### src/rtl/mem_issue_unit_pkg.sv
`default_nettype none
// ============================================================================
//  Module      : mem_issue_unit_pkg
//  Description : Shared rv32i types used by the memory issue unit: physical
//                register / ROB index types, opcode and funct3 encodings,
//                LSQ entry and CDB structures, and the issue FSM state type.
//  Revision    : 1.0  initial release
// ============================================================================
package mem_issue_unit_pkg;

    localparam int NUM_PHYS_REGS        = 64;
    localparam int PHYS_REG_BITS        = 6;
    localparam int NUM_ROB_ENTRIES_BITS = 4;
    localparam int MEM_BUS_BYTES        = 4;

    typedef logic [PHYS_REG_BITS-1:0] phys_reg;

    typedef enum logic [6:0] {
        op_imm   = 7'b0010011,
        op_load  = 7'b0000011,
        op_store = 7'b0100011
    } rv32i_opcode;

    typedef enum logic [2:0] {
        lb  = 3'b000,
        lh  = 3'b001,
        lw  = 3'b010,
        lbu = 3'b100,
        lhu = 3'b101
    } load_funct3_t;

    typedef enum logic [2:0] {
        sb = 3'b000,
        sh = 3'b001,
        sw = 3'b010
    } store_funct3_t;

    typedef struct packed {
        logic [31:0] inst;
        logic [31:0] pc_rdata;
        logic [4:0]  rs1_addr;
        logic [4:0]  rs2_addr;
        logic [4:0]  rd_addr;
        logic [31:0] rs1_v;
        logic [31:0] rs2_v;
        logic [31:0] rd_wdata;
        logic [31:0] mem_addr;
        logic [3:0]  mem_rmask;
        logic [3:0]  mem_wmask;
        logic [31:0] mem_rdata;
        logic [31:0] mem_wdata;
    } rvfi_t;

    typedef struct packed {
        rv32i_opcode                     opcode;
        logic [2:0]                      funct3;
        phys_reg                         ps1_s;
        phys_reg                         ps2_s;
        phys_reg                         pd_s;
        logic [NUM_ROB_ENTRIES_BITS-1:0] rob_num;
        logic [31:0]                     i_imm;
        logic [31:0]                     s_imm;
        rvfi_t                           rvfi;
    } lsq_entry_t;

    typedef struct packed {
        logic                            valid;
        phys_reg                         pd_s;
        logic [31:0]                     pd_v;
        logic [NUM_ROB_ENTRIES_BITS-1:0] rob_num;
        logic                            br_en;
        logic                            instr_is_br;
        logic                            br_taken;
        rvfi_t                           rvfi_data;
    } cdb_t;

    typedef enum logic [1:0] {
        IDLE  = 2'd0,
        REQ   = 2'd1,
        REQ2  = 2'd2,
        DRAIN = 2'd3
    } mem_issue_state_t;

    // Access size in bytes for a load/store funct3 (byte, half, word).
    function automatic logic [2:0] size_from_funct3(input logic [2:0] f3);
        case (f3[1:0])
            2'b00:   size_from_funct3 = 3'd1;
            2'b01:   size_from_funct3 = 3'd2;
            default: size_from_funct3 = 3'd4;
        endcase
    endfunction

endpackage
`default_nettype wire

### src/rtl/mem_issue_unit_lane_align.sv
`default_nettype none
// ============================================================================
//  Module      : mem_lane_align
//  Description : Combinational byte-lane steering for one memory access.
//                Produces the beat-0/beat-1 byte masks and lane-shifted
//                store data, and merges two raw read beats into the
//                sign/zero-extended load value.
//  Revision    : 1.0  initial release
// ============================================================================
module mem_lane_align
    import mem_issue_unit_pkg::*;
#(
    parameter int BUS_BYTES = MEM_BUS_BYTES,
    parameter int OFF_W     = (BUS_BYTES == 8) ? 3 : 2
) (
    input  logic [OFF_W-1:0]       off,
    input  logic [2:0]             size,
    input  logic [2:0]             funct3,
    input  logic [31:0]            store_data,
    input  logic [8*BUS_BYTES-1:0] rdata0,
    input  logic [8*BUS_BYTES-1:0] rdata1,
    output logic [BUS_BYTES-1:0]   mask0,
    output logic [BUS_BYTES-1:0]   mask1,
    output logic [8*BUS_BYTES-1:0] wdata0,
    output logic [8*BUS_BYTES-1:0] wdata1,
    output logic [3:0]             word_mask,
    output logic [31:0]            raw_word,
    output logic [31:0]            load_value
);

    localparam int LANE_BITS = 8 * BUS_BYTES;

    logic [2*BUS_BYTES-1:0] wide_mask;
    logic [2*LANE_BITS-1:0] wide_wdata;
    logic [2*LANE_BITS-1:0] both_beats;

    assign both_beats = {rdata1, rdata0};

    // Byte-enable pattern of the access before it is placed on the bus.
    always_comb begin
        case (size)
            3'd1:    word_mask = 4'b0001;
            3'd2:    word_mask = 4'b0011;
            default: word_mask = 4'b1111;
        endcase
    end

    // Shift mask and store data across two bus words; the upper word is beat 1.
    always_comb begin
        wide_mask  = {{(2*BUS_BYTES-4){1'b0}}, word_mask} << off;
        wide_wdata = {{(2*LANE_BITS-32){1'b0}}, store_data} << {off, 3'b000};
    end

    assign mask0  = wide_mask[BUS_BYTES-1:0];
    assign mask1  = wide_mask[2*BUS_BYTES-1:BUS_BYTES];
    assign wdata0 = wide_wdata[LANE_BITS-1:0];
    assign wdata1 = wide_wdata[2*LANE_BITS-1:LANE_BITS];

    // Gather four consecutive bytes starting at the access offset.
    always_comb begin
        raw_word = '0;
        for (int i = 0; i < 4; i++) begin
            raw_word[8*i +: 8] = both_beats[8*(int'(off) + i) +: 8];
        end
    end

    // Sign/zero extension by load type.
    always_comb begin
        case (funct3)
            lb:      load_value = {{24{raw_word[7]}}, raw_word[7:0]};
            lbu:     load_value = {24'd0, raw_word[7:0]};
            lh:      load_value = {{16{raw_word[15]}}, raw_word[15:0]};
            lhu:     load_value = {16'd0, raw_word[15:0]};
            default: load_value = raw_word;
        endcase
    end

endmodule
`default_nettype wire

### src/rtl/mem_issue_unit.sv
`default_nettype none
// ============================================================================
//  Module      : mem_issue_unit
//  Description : Issues the LSQ head load/store to the D-cache once it is at
//                the ROB head with valid operands. Supports 4- or 8-byte
//                cache buses, splits bus-word-crossing accesses into two
//                beats, drains outstanding requests on mispredict and
//                broadcasts the result on the CDB.
//                Optional: define MEM_ISSUE_RVFI_EN to populate
//                cdb.rvfi_data from latched entry state.
//  Revision    : 1.0  initial release
// ============================================================================
module mem_issue_unit
    import mem_issue_unit_pkg::*;
#(
    parameter int BUS_BYTES = MEM_BUS_BYTES,
    parameter int ROB_BITS  = NUM_ROB_ENTRIES_BITS
) (
    input  logic                     clk,
    input  logic                     rst_n,
    input  logic                     mispredict,
    input  lsq_entry_t               lsq_head,
    input  logic                     lsq_empty,
    output logic                     pop,
    input  logic [NUM_PHYS_REGS-1:0] valid_reg,
    output phys_reg                  ps1_s,
    output phys_reg                  ps2_s,
    input  logic [31:0]              ps1_v,
    input  logic [31:0]              ps2_v,
    input  logic [ROB_BITS-1:0]      rob_head,
    output cdb_t                     cdb,
    output logic [31:0]              d_cache_addr,
    output logic [BUS_BYTES-1:0]     d_cache_rmask,
    output logic [BUS_BYTES-1:0]     d_cache_wmask,
    output logic [8*BUS_BYTES-1:0]   d_cache_wdata,
    input  logic [8*BUS_BYTES-1:0]   d_cache_rdata,
    input  logic                     d_cache_resp
);

    localparam int OFF_W     = (BUS_BYTES == 8) ? 3 : 2;
    localparam int LANE_BITS = 8 * BUS_BYTES;

    mem_issue_state_t                state_q, state_d;
    logic [31:0]                     ea_q, ea_d;
    logic [2:0]                      funct3_q, funct3_d;
    logic                            is_store_q, is_store_d;
    logic                            split_q, split_d;
    logic [31:0]                     wdata_q, wdata_d;
    phys_reg                         pd_s_q, pd_s_d;
    logic [NUM_ROB_ENTRIES_BITS-1:0] rob_num_q, rob_num_d;
    logic [LANE_BITS-1:0]            beat0_q, beat0_d;
    logic                            beat1_q, beat1_d;

    logic                 is_load, is_store, ready, issue, complete, active;
    logic [31:0]          ea;
    logic [2:0]           size_in;
    logic                 split_in;
    logic [BUS_BYTES-1:0] mask0, mask1, cur_mask;
    logic [LANE_BITS-1:0] wdata0, wdata1, rdata_lo;
    logic [3:0]           word_mask;
    logic [31:0]          raw_word, load_value;

    assign ps1_s = lsq_head.ps1_s;
    assign ps2_s = lsq_head.ps2_s;

    assign is_load  = (lsq_head.opcode == op_load);
    assign is_store = (lsq_head.opcode == op_store);
    assign ready    = !lsq_empty && (rob_head == lsq_head.rob_num) &&
                      ((is_load && valid_reg[lsq_head.ps1_s]) ||
                       (is_store && valid_reg[lsq_head.ps1_s] && valid_reg[lsq_head.ps2_s]));
    assign issue    = (state_q == IDLE) && ready && !mispredict;

    assign ea       = ps1_v + (is_store ? lsq_head.s_imm : lsq_head.i_imm);
    assign size_in  = size_from_funct3(lsq_head.funct3);
    assign split_in = (int'(ea[OFF_W-1:0]) + int'(size_in)) > BUS_BYTES;

    // Beat 1 merges the captured beat-0 word with the word arriving now.
    assign rdata_lo = beat1_q ? beat0_q : d_cache_rdata;

    mem_lane_align #(
        .BUS_BYTES (BUS_BYTES),
        .OFF_W     (OFF_W)
    ) u_align (
        .off        (ea_q[OFF_W-1:0]),
        .size       (size_from_funct3(funct3_q)),
        .funct3     (funct3_q),
        .store_data (wdata_q),
        .rdata0     (rdata_lo),
        .rdata1     (d_cache_rdata),
        .mask0      (mask0),
        .mask1      (mask1),
        .wdata0     (wdata0),
        .wdata1     (wdata1),
        .word_mask  (word_mask),
        .raw_word   (raw_word),
        .load_value (load_value)
    );

    // Request outputs come only from latched state; DRAIN keeps them held.
    assign active        = (state_q != IDLE);
    assign cur_mask      = beat1_q ? mask1 : mask0;
    assign d_cache_addr  = {ea_q[31:OFF_W], {OFF_W{1'b0}}} + (beat1_q ? 32'(BUS_BYTES) : 32'd0);
    assign d_cache_rmask = (active && !is_store_q) ? cur_mask : '0;
    assign d_cache_wmask = (active &&  is_store_q) ? cur_mask : '0;
    assign d_cache_wdata = beat1_q ? wdata1 : wdata0;
    assign pop           = complete;

    // Next-state and request-register update.
    always_comb begin
        state_d    = state_q;
        ea_d       = ea_q;
        funct3_d   = funct3_q;
        is_store_d = is_store_q;
        split_d    = split_q;
        wdata_d    = wdata_q;
        pd_s_d     = pd_s_q;
        rob_num_d  = rob_num_q;
        beat0_d    = beat0_q;
        beat1_d    = beat1_q;
        complete   = 1'b0;
        unique case (state_q)
            IDLE: begin
                if (issue) begin
                    ea_d       = ea;
                    funct3_d   = lsq_head.funct3;
                    is_store_d = is_store;
                    split_d    = split_in;
                    wdata_d    = ps2_v;
                    pd_s_d     = lsq_head.pd_s;
                    rob_num_d  = lsq_head.rob_num;
                    beat1_d    = 1'b0;
                    state_d    = REQ;
                end
            end
            REQ: begin
                if (d_cache_resp) begin
                    if (mispredict) begin
                        state_d = IDLE;
                    end else if (split_q) begin
                        beat0_d = d_cache_rdata;
                        beat1_d = 1'b1;
                        state_d = REQ2;
                    end else begin
                        complete = 1'b1;
                        state_d  = IDLE;
                    end
                end else if (mispredict) begin
                    state_d = DRAIN;
                end
            end
            REQ2: begin
                if (d_cache_resp) begin
                    complete = !mispredict;
                    state_d  = IDLE;
                end else if (mispredict) begin
                    state_d = DRAIN;
                end
            end
            DRAIN: begin
                if (d_cache_resp) begin
                    state_d = IDLE;
                end
            end
            default: state_d = IDLE;
        endcase
    end

    // State and request registers.
    always_ff @(posedge clk or negedge rst_n) begin
        if (!rst_n) begin
            state_q    <= IDLE;
            ea_q       <= '0;
            funct3_q   <= '0;
            is_store_q <= 1'b0;
            split_q    <= 1'b0;
            wdata_q    <= '0;
            pd_s_q     <= '0;
            rob_num_q  <= '0;
            beat0_q    <= '0;
            beat1_q    <= 1'b0;
        end else begin
            state_q    <= state_d;
            ea_q       <= ea_d;
            funct3_q   <= funct3_d;
            is_store_q <= is_store_d;
            split_q    <= split_d;
            wdata_q    <= wdata_d;
            pd_s_q     <= pd_s_d;
            rob_num_q  <= rob_num_d;
            beat0_q    <= beat0_d;
            beat1_q    <= beat1_d;
        end
    end

`ifdef MEM_ISSUE_RVFI_EN
    rvfi_t       rvfi_q, rvfi_d;
    logic [31:0] ps1_v_q, ps1_v_d;
    logic [31:0] wdata_merged;

    // Capture the monitor record and base operand alongside the request.
    always_comb begin
        rvfi_d  = rvfi_q;
        ps1_v_d = ps1_v_q;
        if (issue) begin
            rvfi_d  = lsq_head.rvfi;
            ps1_v_d = ps1_v;
        end
    end

    // Monitor registers.
    always_ff @(posedge clk or negedge rst_n) begin
        if (!rst_n) begin
            rvfi_q  <= '0;
            ps1_v_q <= '0;
        end else begin
            rvfi_q  <= rvfi_d;
            ps1_v_q <= ps1_v_d;
        end
    end

    // Store data restricted to the bytes actually written.
    always_comb begin
        wdata_merged = '0;
        for (int i = 0; i < 4; i++) begin
            if (word_mask[i]) begin
                wdata_merged[8*i +: 8] = wdata_q[8*i +: 8];
            end
        end
    end
`else
    logic unused_rvfi;
    assign unused_rvfi = ^{1'b0, lsq_head.rvfi, word_mask, raw_word};
`endif

    // Result broadcast.
    always_comb begin
        cdb             = '0;
        cdb.valid       = complete;
        cdb.pd_s        = is_store_q ? '0 : pd_s_q;
        cdb.pd_v        = is_store_q ? 32'd0 : load_value;
        cdb.rob_num     = rob_num_q;
        cdb.br_en       = 1'b0;
        cdb.instr_is_br = 1'b0;
        cdb.br_taken    = 1'b0;
`ifdef MEM_ISSUE_RVFI_EN
        cdb.rvfi_data           = rvfi_q;
        cdb.rvfi_data.rs1_v     = ps1_v_q;
        cdb.rvfi_data.rs2_v     = wdata_q;
        cdb.rvfi_data.rd_wdata  = is_store_q ? 32'd0 : load_value;
        cdb.rvfi_data.mem_addr  = {ea_q[31:OFF_W], {OFF_W{1'b0}}};
        cdb.rvfi_data.mem_rmask = is_store_q ? 4'd0 : word_mask;
        cdb.rvfi_data.mem_wmask = is_store_q ? word_mask : 4'd0;
        cdb.rvfi_data.mem_rdata = is_store_q ? 32'd0 : raw_word;
        cdb.rvfi_data.mem_wdata = is_store_q ? wdata_merged : 32'd0;
`endif
    end

endmodule
`default_nettype wire

### config.mk
export PLATFORM = ihp-sg13g2
export DESIGN_NAME = mem_issue_unit
export DESIGN_NICKNAME = d
export VERILOG_FILES = /design/src/rtl/mem_issue_unit_pkg.sv /design/src/rtl/mem_issue_unit_lane_align.sv /design/src/rtl/mem_issue_unit.sv
export SDC_FILE = /design/constraint.sdc
export NUM_CORES = 1
export LEC_CHECK = 0
export BUFFER_PORTS_ARGS = -buffer_cell sg13g2_buf_4
export CORE_AREA = 18 18 308 311
export CTS_CLUSTER_SIZE = 5
export DETAILED_ROUTE_END_ITERATION = 8
export DIE_AREA = 0 0 326 329
export GPL_TIMING_DRIVEN = 0
export PLACE_DENSITY = 0.57
export SYNTH_ARGS = -nofsm -noshare
export SYNTH_HDL_FRONTEND = slang
export SYNTH_SLANG_ARGS = --single-unit
### constraint.sdc
create_clock -name clk -period 5.9 [get_ports clk]
set_input_delay 0.59 -clock clk [delete_from_list [all_inputs] [get_ports clk]]
set_output_delay 0.59 -clock clk [all_outputs]
set_load 0.02 [all_outputs]
==> results by group, run 1 <==
CTS
  • Post-CTS sizing: 0
  • Worst-path clk slew: 0.02 ns
  • CTS root buf: buf_16
  • Cts hold-fix bufs: 0
  • Post-CTS setup buffers: 0
  • Worst-skew pair later-pin latency: 0.29 ns
  • Clk buf depth: 3
  • CTS Sinks: 114
  • CTS tree: done
  • Cts bufs inserted: 49
  • Number of H-tree levels: 5

Yosys
  • Post-synth top area share: 0.268
  • Cells after Synth: 1470
  • Synth area leaders: dfrbpq_1 (27%), mux2_1 (15%), buf_1 (13%), mux4_1 (10%), a21oi_1 (4.7%)
  • Most common cell in the netlist: buf_1
  • Ys flop type: dfrbpq_1
  • Post-Syn Area per Cell: 14.2 um^2
  • Synth cell types: 38
  • Register area share after synthesis: 0.268
  • Biggest area consumer among synthesized cells: dfrbpq_1
  • #FFs+latches synth: 114
  • Ys Warns: 1
  • Top cells by count, synth: buf_1 (381), mux2_1 (174), nand2_1 (123), dfrbpq_1 (114), a21oi_1 (108)
  • Synth Cell Area: 20800 um^2

Final layout
  • Post-route cell area: 31300 um^2
  • Reg area: 5580 um^2
  • P&R area growth vs syn: 50.3%
  • # fillers: 5428
  • Final nets: 2810
  • Share of post-route cells with drive strength above 1: 0.196
  • Inserted Diodes: 0
  • Multi-input logic area: 12000 um^2

Place
  • Placed cell area: 29000 um^2
  • Port Buf Inserts: 379
  • HPWL after detailed placement: 74400 um
  • Setup WS pre-CTS: 1.79 ns
  • Placer Congestion: 0.713

Detailed routing
  • Drt pass-1 iters: 5
  • Vias per cell: 5.42
  • Via count: 12400
  • Initial DRC count: 658
  • Routed length per instance: 37.2 um
  • Detailed-route wire length: 84600 um
  • # DRC: 0
  • Remaining antenna violation count: 0

Outcome
  • Violated checks: max-fanout violations
  • Status: finished with violations

Setup path
  • Startpoint Class: input pin
  • Critical path arrival: 3.93 ns
  • Worst Setup End Kind: register
  • WS Path Type: in -> reg
  • R2R setup slack: 3.38 ns
  • CP Max Fanout: 8
  • CP Data Required Time: 6.07 ns

Timing
  • TNS Setup: 0 ns
  • Setup ws final: 2.14 ns
  • Fin crit share: 0.637
  • Slew @ Worst Pin: 0.433 ns
  • Max-fanout violation count: 1
  • Final setup vio count: 0
  • Final Critical Period: 3.76 ns
  • Final Max Slew Viols: 0
  • Final hold vios: 0
  • Relative slew slack: 0.827
  • RSZ-0062 raised after global routing: false
  • Worst Skew: 0.00616 ns
  • Fmax: 0.266 GHz

Flow run
  • Max-Cap Viols: 0

Floorplanning
  • Die Width: 326 um
  • Die Y: 329 um
  • Tapcell count: 0
  • Core ar.: 84200 um^2
  • Starting Density: 0.247
  • Boundary pin count: 954
  • Row count: 77
  • Die area: 107000 um^2

Global route
  • All-Layer GR Usage: 0.100
  • Number of antenna violations at the first check in global routing: 0
  • Total congestion overflow: 0
  • Vias in the first global route: 13400
  • First-pass GRT wire length: 116000 um
  • Largest net degree at the start of global routing: 17

Power
  • Leakage: 3540 nW
  • Pwr Density: 102 nW/um^2
  • Peak supply drop: 0.00334 V

Min path
  • Hold Crit Class: reg -> reg
## where the power goes
part	internal, mW	switching, mW
combinational	0.236	0.260
clock	1.21	0.415
sequential	1.05	0.00168
## layer usage
metal / part of all wire / track usage / wire, um
Metal5: 0.0011 / 0 / 95
Metal4: 0.032 / 0.00213 / 2720
Metal3: 0.49 / 0.178 / 41900
Metal2: 0.47 / 0.224 / 40000
## cell families after synthesis
kind of cell,after synthesis,synth area share
AO/OA/AOI/OAI,253,0.118
XOR/XNOR,91,0.0635
multiplexers,232,0.257
flip-flops,114,0.268
buffers and inverters,436,0.153
AND/OR/NAND/NOR,343,0.140
other,1,0.000349
## worst paths after layout
path	start	end	depth (start not counted)
setup / recovery	lsq_head[370]	ea_q[31]	22
hold / removal	ea_q[27]	ea_q[27]	2
setup reg to reg	beat1_q	beat1_q	12
hold reg to reg	ea_q[27]	ea_q[27]	2
max in group asynchronous	rst_n	pd_s_q[1]	5
min in group asynchronous	rst_n	beat0_q[3]	2
## area by class of cell
type,count,share of cell area
Buffer,390,0.0938
Clock buffer,49,0.0711
Clock inverter,14,0.00244
Inverter,46,0.00801
Multi-Input combinational cell,919,0.385
Sequential cell,114,0.179
Tie cell,284,0.0659
Timing Repair Buffer,462,0.195
## critical path, cell delays in order
cell,delay (ns)
buf_4,0.06
nand2b_2,0.09
or4_1,0.09
buf_4,0.11
buf_16,0.08
buf_1,0.30
buf_8,0.17
buf_1,0.21
buf_2,0.18
buf_1,0.25
mux2_1,0.26
xor2_1,0.15
nand4_1,0.19
inv_1,0.06
o21ai_1,0.08
o21ai_1,0.11
o21ai_1,0.17
a221oi_1,0.29
nor4_1,0.13
nor3_2,0.11
xnor2_1,0.12
mux2_1,0.12
## state kept, by name, indices dropped and copies added, names as in the netlist
register / count
beat0_q: 32
wdata_q: 32
beat1_q: 1
ea_q: 32
pd_s_q: 6
is_store_q: 1
rob_num_q: 4
funct3_q: 3
split_q: 1
state_q: 2
## layout by cell type (no fill, tap or decap), types with 3 or more instances in the layout
cell / Yosys / layout
and3_1: 8 / 8
buf_16: 1 / 50
mux4_1: 57 / 57
nor2b_1: 29 / 29
inv_1: 46 / 60
nand2b_1: 29 / 29
dfrbpq_1: 114 / 114
buf_8: 3 / 3
a22oi_1: 35 / 35
and2_1: 21 / 21
xnor2_1: 55 / 55
or2_1: 10 / 10
nor3_1: 8 / 8
buf_2: 4 / 4
a21oi_1: 108 / 108
a221oi_1: 8 / 8
xor2_1: 36 / 36
nor2_1: 63 / 63
o21ai_1: 90 / 90
nand3b_1: 4 / 4
nor2_2: 4 / 4
nand3_1: 23 / 23
buf_4: 1 / 380
a21o_1: 11 / 11
nor4_1: 6 / 6
nand2_1: 123 / 123
tielo: 1 / 284
nand4_1: 3 / 3
and4_1: 5 / 5
mux2_1: 174 / 174
buf_1: 381 / 464
## per-stage QoR
| stage | hold slack, ns | util | instances | power, mW |
|---|---|---|---|---|
| finish | 0.305 | 0.371 | 2278 | 3.18 |
| global route | 0.315 | 0.371 | 2278 | 3.27 |
| CTS | 0.304 | 0.371 | 2278 | 3.17 |
| detailed placement | 0.299 | 0.344 | 2215 | 1.54 |
| global placement | 0.293 | 0.337 | 2132 | 1.53 |
| floorplan | 0.280 | - | 1753 | 1.35 |
(Power assumes the default switching activity.)
==> run 2: changes to the inputs <==
PLACE_DENSITY = 0.59   (was 0.57)
clock period = 3.23 ns   (was 5.9 ns; I/O delays follow)
==> run 2 against run 1 <==
The run still ends with max-fanout violations unresolved. Design area up 0.54%. Global-route usage is 0.33 points lower. Count of clock-buffer cells in the layout is the same. Core utilization is 0.20 points higher. Register-to-register slack worse by 2.4 ns. Clock skew about the same. Sequential share of layout area decreased by 0.096 points. Combinational power grew 83%. Worst setup slack worse by 1.9 ns. First-iteration DRC count rose by 11%. Wire length down 2.8%. Critical path type unchanged. Largest cell class unchanged.
==> results by group, run 2 (synthesized netlist as in run 1, its figures left out) <==
Outcome
  • Status: finished with violations (unchanged)
  • Violated checks: max-fanout violations (unchanged)

Final layout
  • Commonest non-fill, non-tap cell in the layout: buf_1 (unchanged)
  • Commonest cells after routing, fill and taps aside: buf_1 (464), buf_4 (383), tielo (284), mux2_1 (174), nand2_1 (123) (was buf_1 (464), buf_4 (380), tielo (284), mux2_1 (174), nand2_1 (123))
  • Post-route cell area: 31400 um^2 (was 31300 um^2)
  • Top Registers: beat0_q: 32 flops, ea_q: 32 flops, wdata_q: 32 flops (unchanged)
  • Final Non-Filler Cells: 2294 (was 2278)
  • Share of post-route cells with drive strength above 1: 0.204 (was 0.196)
  • # fillers: 5444 (was 5428)
  • P&R area growth vs syn: 51.1% (was 50.3%)
  • Final nets: 2826 (was 2810)
  • Inserted Diodes: 0 (unchanged)

Floorplanning
  • Die Y: 329 um (unchanged)
  • Starting Density: 0.247 (unchanged)
  • Boundary pin count: 954 (unchanged)
  • Tapcell count: 0 (unchanged)
  • Die area: 107000 um^2 (unchanged)
  • Core ar.: 84200 um^2 (unchanged)
  • Die Width: 326 um (unchanged)
  • Row count: 77 (unchanged)

Place
  • Placer Congestion: 0.708 (was 0.713)
  • Port Buf Inserts: 379 (unchanged)
  • Placed cell area: 29000 um^2 (unchanged)
  • HPWL after detailed placement: 71800 um (was 74400 um)
  • Setup WS pre-CTS: -0.619 ns (was 1.79 ns)
  • Placed Cells: 2215 (unchanged)

Detailed routing
  • Detailed-route wire length: 82300 um (was 84600 um)
  • Vias per cell: 5.46 (was 5.42)
  • Remaining antenna violation count: 0 (unchanged)
  • Via count: 12500 (was 12400)
  • Routed length per instance: 35.9 um (was 37.2 um)
  • Drt pass-1 iters: 5 (unchanged)
  • # DRC: 0 (unchanged)
  • Initial DRC count: 729 (was 658)

CTS
  • CTS tree: done (unchanged)
  • CTS root buf: buf_16 (unchanged)
  • Cts bufs inserted: 49 (unchanged)
  • Worst-path clk slew: 0.02 ns (about the same)
  • CTS Sinks: 114 (unchanged)
  • Number of H-tree levels: 5 (unchanged)
  • Clk buf depth: 3 (unchanged)
  • Worst-skew pair later-pin latency: 0.29 ns (about the same)
  • Cts hold-fix bufs: 0 (unchanged)

Global route
  • Vias in the first global route: 13300 (was 13400)
  • All-Layer GR Usage: 0.0967 (was 0.100)
  • Total congestion overflow: 0 (unchanged)
  • Number of antenna violations at the first check in global routing: 0 (unchanged)
  • First-pass GRT wire length: 113000 um (was 116000 um)
  • Largest net degree at the start of global routing: 17 (unchanged)

Min path
  • Worst Hold Launch: d_cache_resp (was ea_q[27])
  • Hold Crit Class: in -> reg (was reg -> reg)
  • Min-Delay Endpoint: state_q[0] (was ea_q[27])
  • Min-Delay Path Depth: 2 (unchanged)

Timing
  • Slew @ Worst Pin: 0.610 ns (was 0.433 ns)
  • Final hold vios: 0 (unchanged)
  • Hold_ws: 0.203 ns (was 0.305 ns)
  • Final Max Slew Viols: 0 (unchanged)
  • Final Critical Period: 3.03 ns
  • Setup ws final: 0.201 ns (was 2.14 ns)
  • Fmax: 0.330 GHz
  • Max-fanout violation count: 1 (unchanged)
  • Fin crit share: 0.938
  • Relative slew slack: 0.757 (was 0.827)
  • Worst Skew: 0.00619 ns (was 0.00616 ns)
  • Final setup vio count: 0 (unchanged)
  • TNS Setup: 0 ns (unchanged)

Setup path
  • Startpoint Class: input pin (unchanged)
  • R2R setup slack: 1.00 ns (was 3.38 ns)
  • CP Max Fanout: 8 (unchanged)
  • RR Startpoint: beat1_q (unchanged)
  • CP Data Required Time: 3.40 ns (was 6.07 ns)
  • Reg-to-reg endpoint: beat1_q (unchanged)
  • Critical path arrival: 3.20 ns (was 3.93 ns)
  • WS Path Type: in -> reg (unchanged)
  • FF-to-FF path depth: 12 (unchanged)
  • Worst Setup End Kind: register (unchanged)

Power
  • Leakage: 3520 nW (was 3540 nW)
  • Peak supply drop: 0.00740 V (was 0.00334 V)
  • Pwr Density: 184 nW/um^2 (was 102 nW/um^2)

Flow run
  • Max-Cap Viols: 0 (unchanged)
-- run 2: how the worst max path moves through the flow --
stage | endpoint | start
final | ea_q[31] | lsq_head[373]
after global routing | ea_q[30] | lsq_head[373]
after CTS | ea_q[31] | lsq_head[373]
after detailed placement | ea_q[31] | lsq_head[373]
after global placement | ea_q[31] | lsq_head[373]
after floorplan | d_cache_addr[31] | beat1_q
-- run 2: where the power goes --
group	internal [mW]	total, mW	switching (mW)
logic	0.434	0.909	0.475
clock network	2.21	2.96	0.750
registers	1.92	1.92	0.00301
total	4.56	5.79	1.23
-- run 2: worst max-delay path, stage by stage --
cell	delay, ns
buf_4	0.09
nand3b_1	0.10
or4_1	0.18
buf_4	0.10
buf_16	0.08
buf_4	0.13
buf_8	0.10
buf_2	0.14
buf_2	0.13
buf_2	0.14
mux2_1	0.19
o21ai_1	0.14
a221oi_1	0.11
buf_2	0.11
o21ai_1	0.14
o21ai_1	0.09
o21ai_1	0.05
buf_4	0.12
a221oi_1	0.08
buf_2	0.12
nor4_1	0.20
nor3_2	0.08
xnor2_1	0.11
mux2_1	0.12
-- run 2: per-layer routing --
metal	up-vias	track usage	routed length, um
Metal5	-	0	70
Metal4	15	0.00309	2680
Metal3	365	0.172	40300
Metal2	5877	0.216	39300
Metal1	6276	-	-
-- run 2: through the flow --
stage          power (mW)   util
2_1_floorplan        2.46      -
3_3_place_gp         2.78  0.337
3_5_place_dp         2.80  0.344
4_1_cts              5.77  0.372
5_1_grt              5.95  0.373
6_report             5.79  0.373
-- run 2: what timing repair did --
item                       4_1_cts  5_1_grt
setup endpoints to repair       23       21
setup buffers                    7       10
pin swaps                        9        8
gates cloned                     0        0
gates resized for setup          6       10
-- run 2: final cells by class --
type / count / area (um^2) / share of cell area
sequential: 114 / 5580 / 0.178
clock buffer: 49 / 2220 / 0.0707
inverter: 46 / 250 / 0.00797
multi-input combinational: 919 / 12000 / 0.383
timing repair buffer: 479 / 6270 / 0.200
clock inverter: 14 / 76.2 / 0.00242
buffer: 389 / 2920 / 0.0930
tie: 284 / 2060 / 0.0656
==> run 3: changes to the inputs <==
PLACE_DENSITY = 0.57   (was 0.59)
TNS_END_PERCENT = 10   (was not set)
clock period = 2.8 ns   (was 3.23 ns; I/O delays follow)
==> run 3 against run 2 <==
Sequential share of layout area decreased by 0.10 points. The run still ends with max-fanout violations unresolved. Largest cell class unchanged. Register-to-register slack got worse by 0.14 ns. Clock skew decreased by 0.0014 ns. Design area increased by 0.72%. Die area unchanged. Via count decreased by 0.30%. Highest routed layer unchanged.
==> results by group, run 3 (synthesized netlist as in run 1, its figures left out) <==
CTS
  • Clk buf depth: 3 (unchanged)
  • Worst-skew pair later-pin latency: 0.29 ns (about the same)
  • CTS root buf: buf_16 (unchanged)
  • Cts bufs inserted: 49 (unchanged)
  • Cts hold-fix bufs: 0 (unchanged)
  • Number of H-tree levels: 5 (unchanged)
  • CTS Sinks: 114 (unchanged)
  • CTS tree: done (unchanged)
  • Worst-path clk slew: 0.02 ns (about the same)

Setup path
  • WP depth: 24 (unchanged)
  • Critical-path top delay cell: or4_1 (was nor4_1)
  • Reg-to-reg endpoint: ea_q[14] (was beat1_q)
  • Worst Setup End Kind: register (unchanged)
  • RR Startpoint: state_q[0] (was beat1_q)
  • Crit-path leading delay family: buffers and inverters (unchanged)
  • CP Data Required Time: 2.97 ns (was 3.40 ns)
  • WS Path Type: in -> reg (unchanged)
  • Buf+Inv Stages, Crit Path: 11 (unchanged)
  • CP Max Fanout: 8 (unchanged)
  • FF-to-FF path depth: 11 (was 12)
  • Most frequent CP cell: buf_4 (was buf_2)
  • R2R setup slack: 0.86 ns (was 1.00 ns)
  • Crit path largest cell delay: 0.18 ns (was 0.20 ns)
  • Startpoint Class: input pin (unchanged)
  • Worst path cell trace: buf_4, nand3b_1, or4_1, buf_4, buf_16, buf_8, buf_8, buf_4, buf_4, buf_4, mux2_2, o21ai_1, a221oi_1, buf_2, o21ai_1, o21ai_1, o21ai_1, buf_4, a221oi_1, buf_2, nor4_2, nor3_2, xnor2_1, mux2_1 (was buf_4, nand3b_1, or4_1, buf_4, buf_16, buf_4, buf_8, buf_2, buf_2, buf_2, mux2_1, o21ai_1, a221oi_1, buf_2, o21ai_1, o21ai_1, o21ai_1, buf_4, a221oi_1, buf_2, nor4_1, nor3_2, xnor2_1, mux2_1)
  • Critical path arrival: 2.89 ns (was 3.20 ns)

Floorplanning
  • Core ar.: 84200 um^2 (unchanged)
  • Boundary pin count: 954 (unchanged)
  • Tapcell count: 0 (unchanged)
  • Starting Density: 0.247 (unchanged)
  • Die Width: 326 um (unchanged)
  • Die area: 107000 um^2 (unchanged)
  • Die Y: 329 um (unchanged)
  • Row count: 77 (unchanged)

Detailed routing
  • Routed length per instance: 36.8 um (was 35.9 um)
  • Detailed-route wire length: 85200 um (was 82300 um)
  • Vias per cell: 5.40 (was 5.46)
  • # DRC: 0 (unchanged)
  • Initial DRC count: 723 (was 729)
  • Via count: 12500 (about the same)
  • Drt pass-1 iters: 5 (unchanged)
  • Remaining antenna violation count: 0 (unchanged)

Outcome
  • Violated checks: max-fanout violations (unchanged)
  • Status: finished with violations (unchanged)

Min path
  • Worst Hold Launch: d_cache_resp (unchanged)
  • Min-Delay Path Depth: 2 (unchanged)
  • Hold Crit Class: in -> reg (unchanged)
  • Min-Delay Endpoint: state_q[1] (was state_q[0])

Place
  • Port Buf Inserts: 379 (unchanged)
  • Placer Congestion: 0.713 (was 0.708)
  • HPWL after detailed placement: 74400 um (was 71800 um)

Global route
  • Largest net degree at the start of global routing: 17 (unchanged)
  • All-Layer GR Usage: 0.100 (was 0.0967)
  • First-pass GRT wire length: 116000 um (was 113000 um)
  • Total congestion overflow: 0 (unchanged)
  • Vias in the first global route: 13500 (was 13300)
  • Number of antenna violations at the first check in global routing: 0 (unchanged)

Timing
  • TNS Setup: 0 ns (unchanged)
  • Slew @ Worst Pin: 0.426 ns (was 0.610 ns)
  • Final hold vios: 0 (unchanged)
  • Final Critical Period: 2.72 ns
  • RSZ-0062 raised after global routing: true
  • Fin crit share: 0.973
  • Relative slew slack: 0.830 (was 0.757)
  • Fmax: 0.367 GHz
  • Worst Skew: 0.00479 ns (was 0.00619 ns)
  • Final setup vio count: 0 (unchanged)
  • Max-fanout violation count: 1 (unchanged)
  • Final Max Slew Viols: 0 (unchanged)

Final layout
  • Inserted Diodes: 0 (unchanged)
  • P&R area growth vs syn: 52.1% (was 51.1%)
  • Final nets: 2845 (was 2826)
  • Commonest cells after routing, fill and taps aside: buf_1 (475), buf_4 (388), tielo (284), mux2_1 (171), nand2_1 (123) (was buf_1 (464), buf_4 (383), tielo (284), mux2_1 (174), nand2_1 (123))
  • Share of post-route cells with drive strength above 1: 0.210 (was 0.204)
  • Top Registers: beat0_q: 32 flops, ea_q: 32 flops, wdata_q: 32 flops (unchanged)
  • Commonest non-fill, non-tap cell in the layout: buf_1 (unchanged)
  • Final core utilization: 0.376 (was 0.373)
  • # fillers: 5420 (was 5444)

Power
  • Peak supply drop: 0.00707 V (was 0.00740 V)
  • Leakage: 3520 nW (about the same)
  • Pwr Density: 212 nW/um^2 (was 184 nW/um^2)

Flow run
  • Max-Cap Viols: 0 (unchanged)
## run 3: timing repair
item,CTS,global route
endpoints found under the hold margin,0,0
setup buffers,22,16
pin swaps,19,11
gates resized for setup,26,18
endpoints found under the setup margin,65,39
## run 3: report_power, final
| part | switching (mW) | internal (mW) |
|---|---|---|
| Combinational | 0.553 | 0.505 |
| Sequential | 0.00344 | 2.22 |
| Clock | 0.875 | 2.55 |
## run 3: how the worst max path moves through the flow
stage,slack (ns),to,start
floorplan,0.17,d_cache_addr[31],beat1_q
CTS,-0.07,d_cache_addr[31],beat1_q
detailed placement,-1.0,ea_q[31],lsq_head[370]
global placement,-0.51,ea_q[31],lsq_head[373]
finish,0.08,ea_q[31],lsq_head[373]
global route,-0.15,d_cache_addr[31],ea_q[4]
## run 3: cell type report
type | instances | area (um^2) | share of cell area
Inverter | 46 | 250 | 0.00791
Timing Repair Buffer | 500 | 6470 | 0.204
Sequential cell | 114 | 5590 | 0.177
Buffer | 387 | 2900 | 0.0918
Clock inverter | 14 | 76.2 | 0.00241
Clock buffer | 49 | 2220 | 0.0702
Multi-Input combinational cell | 919 | 12100 | 0.381
Tie cell | 284 | 2060 | 0.0651
## run 3: per-stage QoR
step | hold WS (ns) | power (mW) | worst slack (ns) | cell area (um^2) | std cells
6_report | 0.162 | 6.70 | 0.0761 | 31700 | 2313
5_1_grt | 0.133 | 6.90 | -0.149 | 31700 | 2313
4_1_cts | 0.129 | 6.68 | -0.0746 | 31500 | 2298
3_5_place_dp | 0.299 | 3.24 | -0.995 | 29000 | 2215
3_3_place_gp | 0.293 | 3.21 | -0.507 | 28400 | 2132
2_1_floorplan | 0.280 | 2.84 | 0.165 | 22900 | 1753
## run 3: routing by layer
metal	vias up	wire length, um	global-route usage
Metal1	6299	-	-
Metal2	5853	40500	0.225
Metal3	337	42100	0.179
Metal4	6	2570	0.00213
Metal5	-	24	0
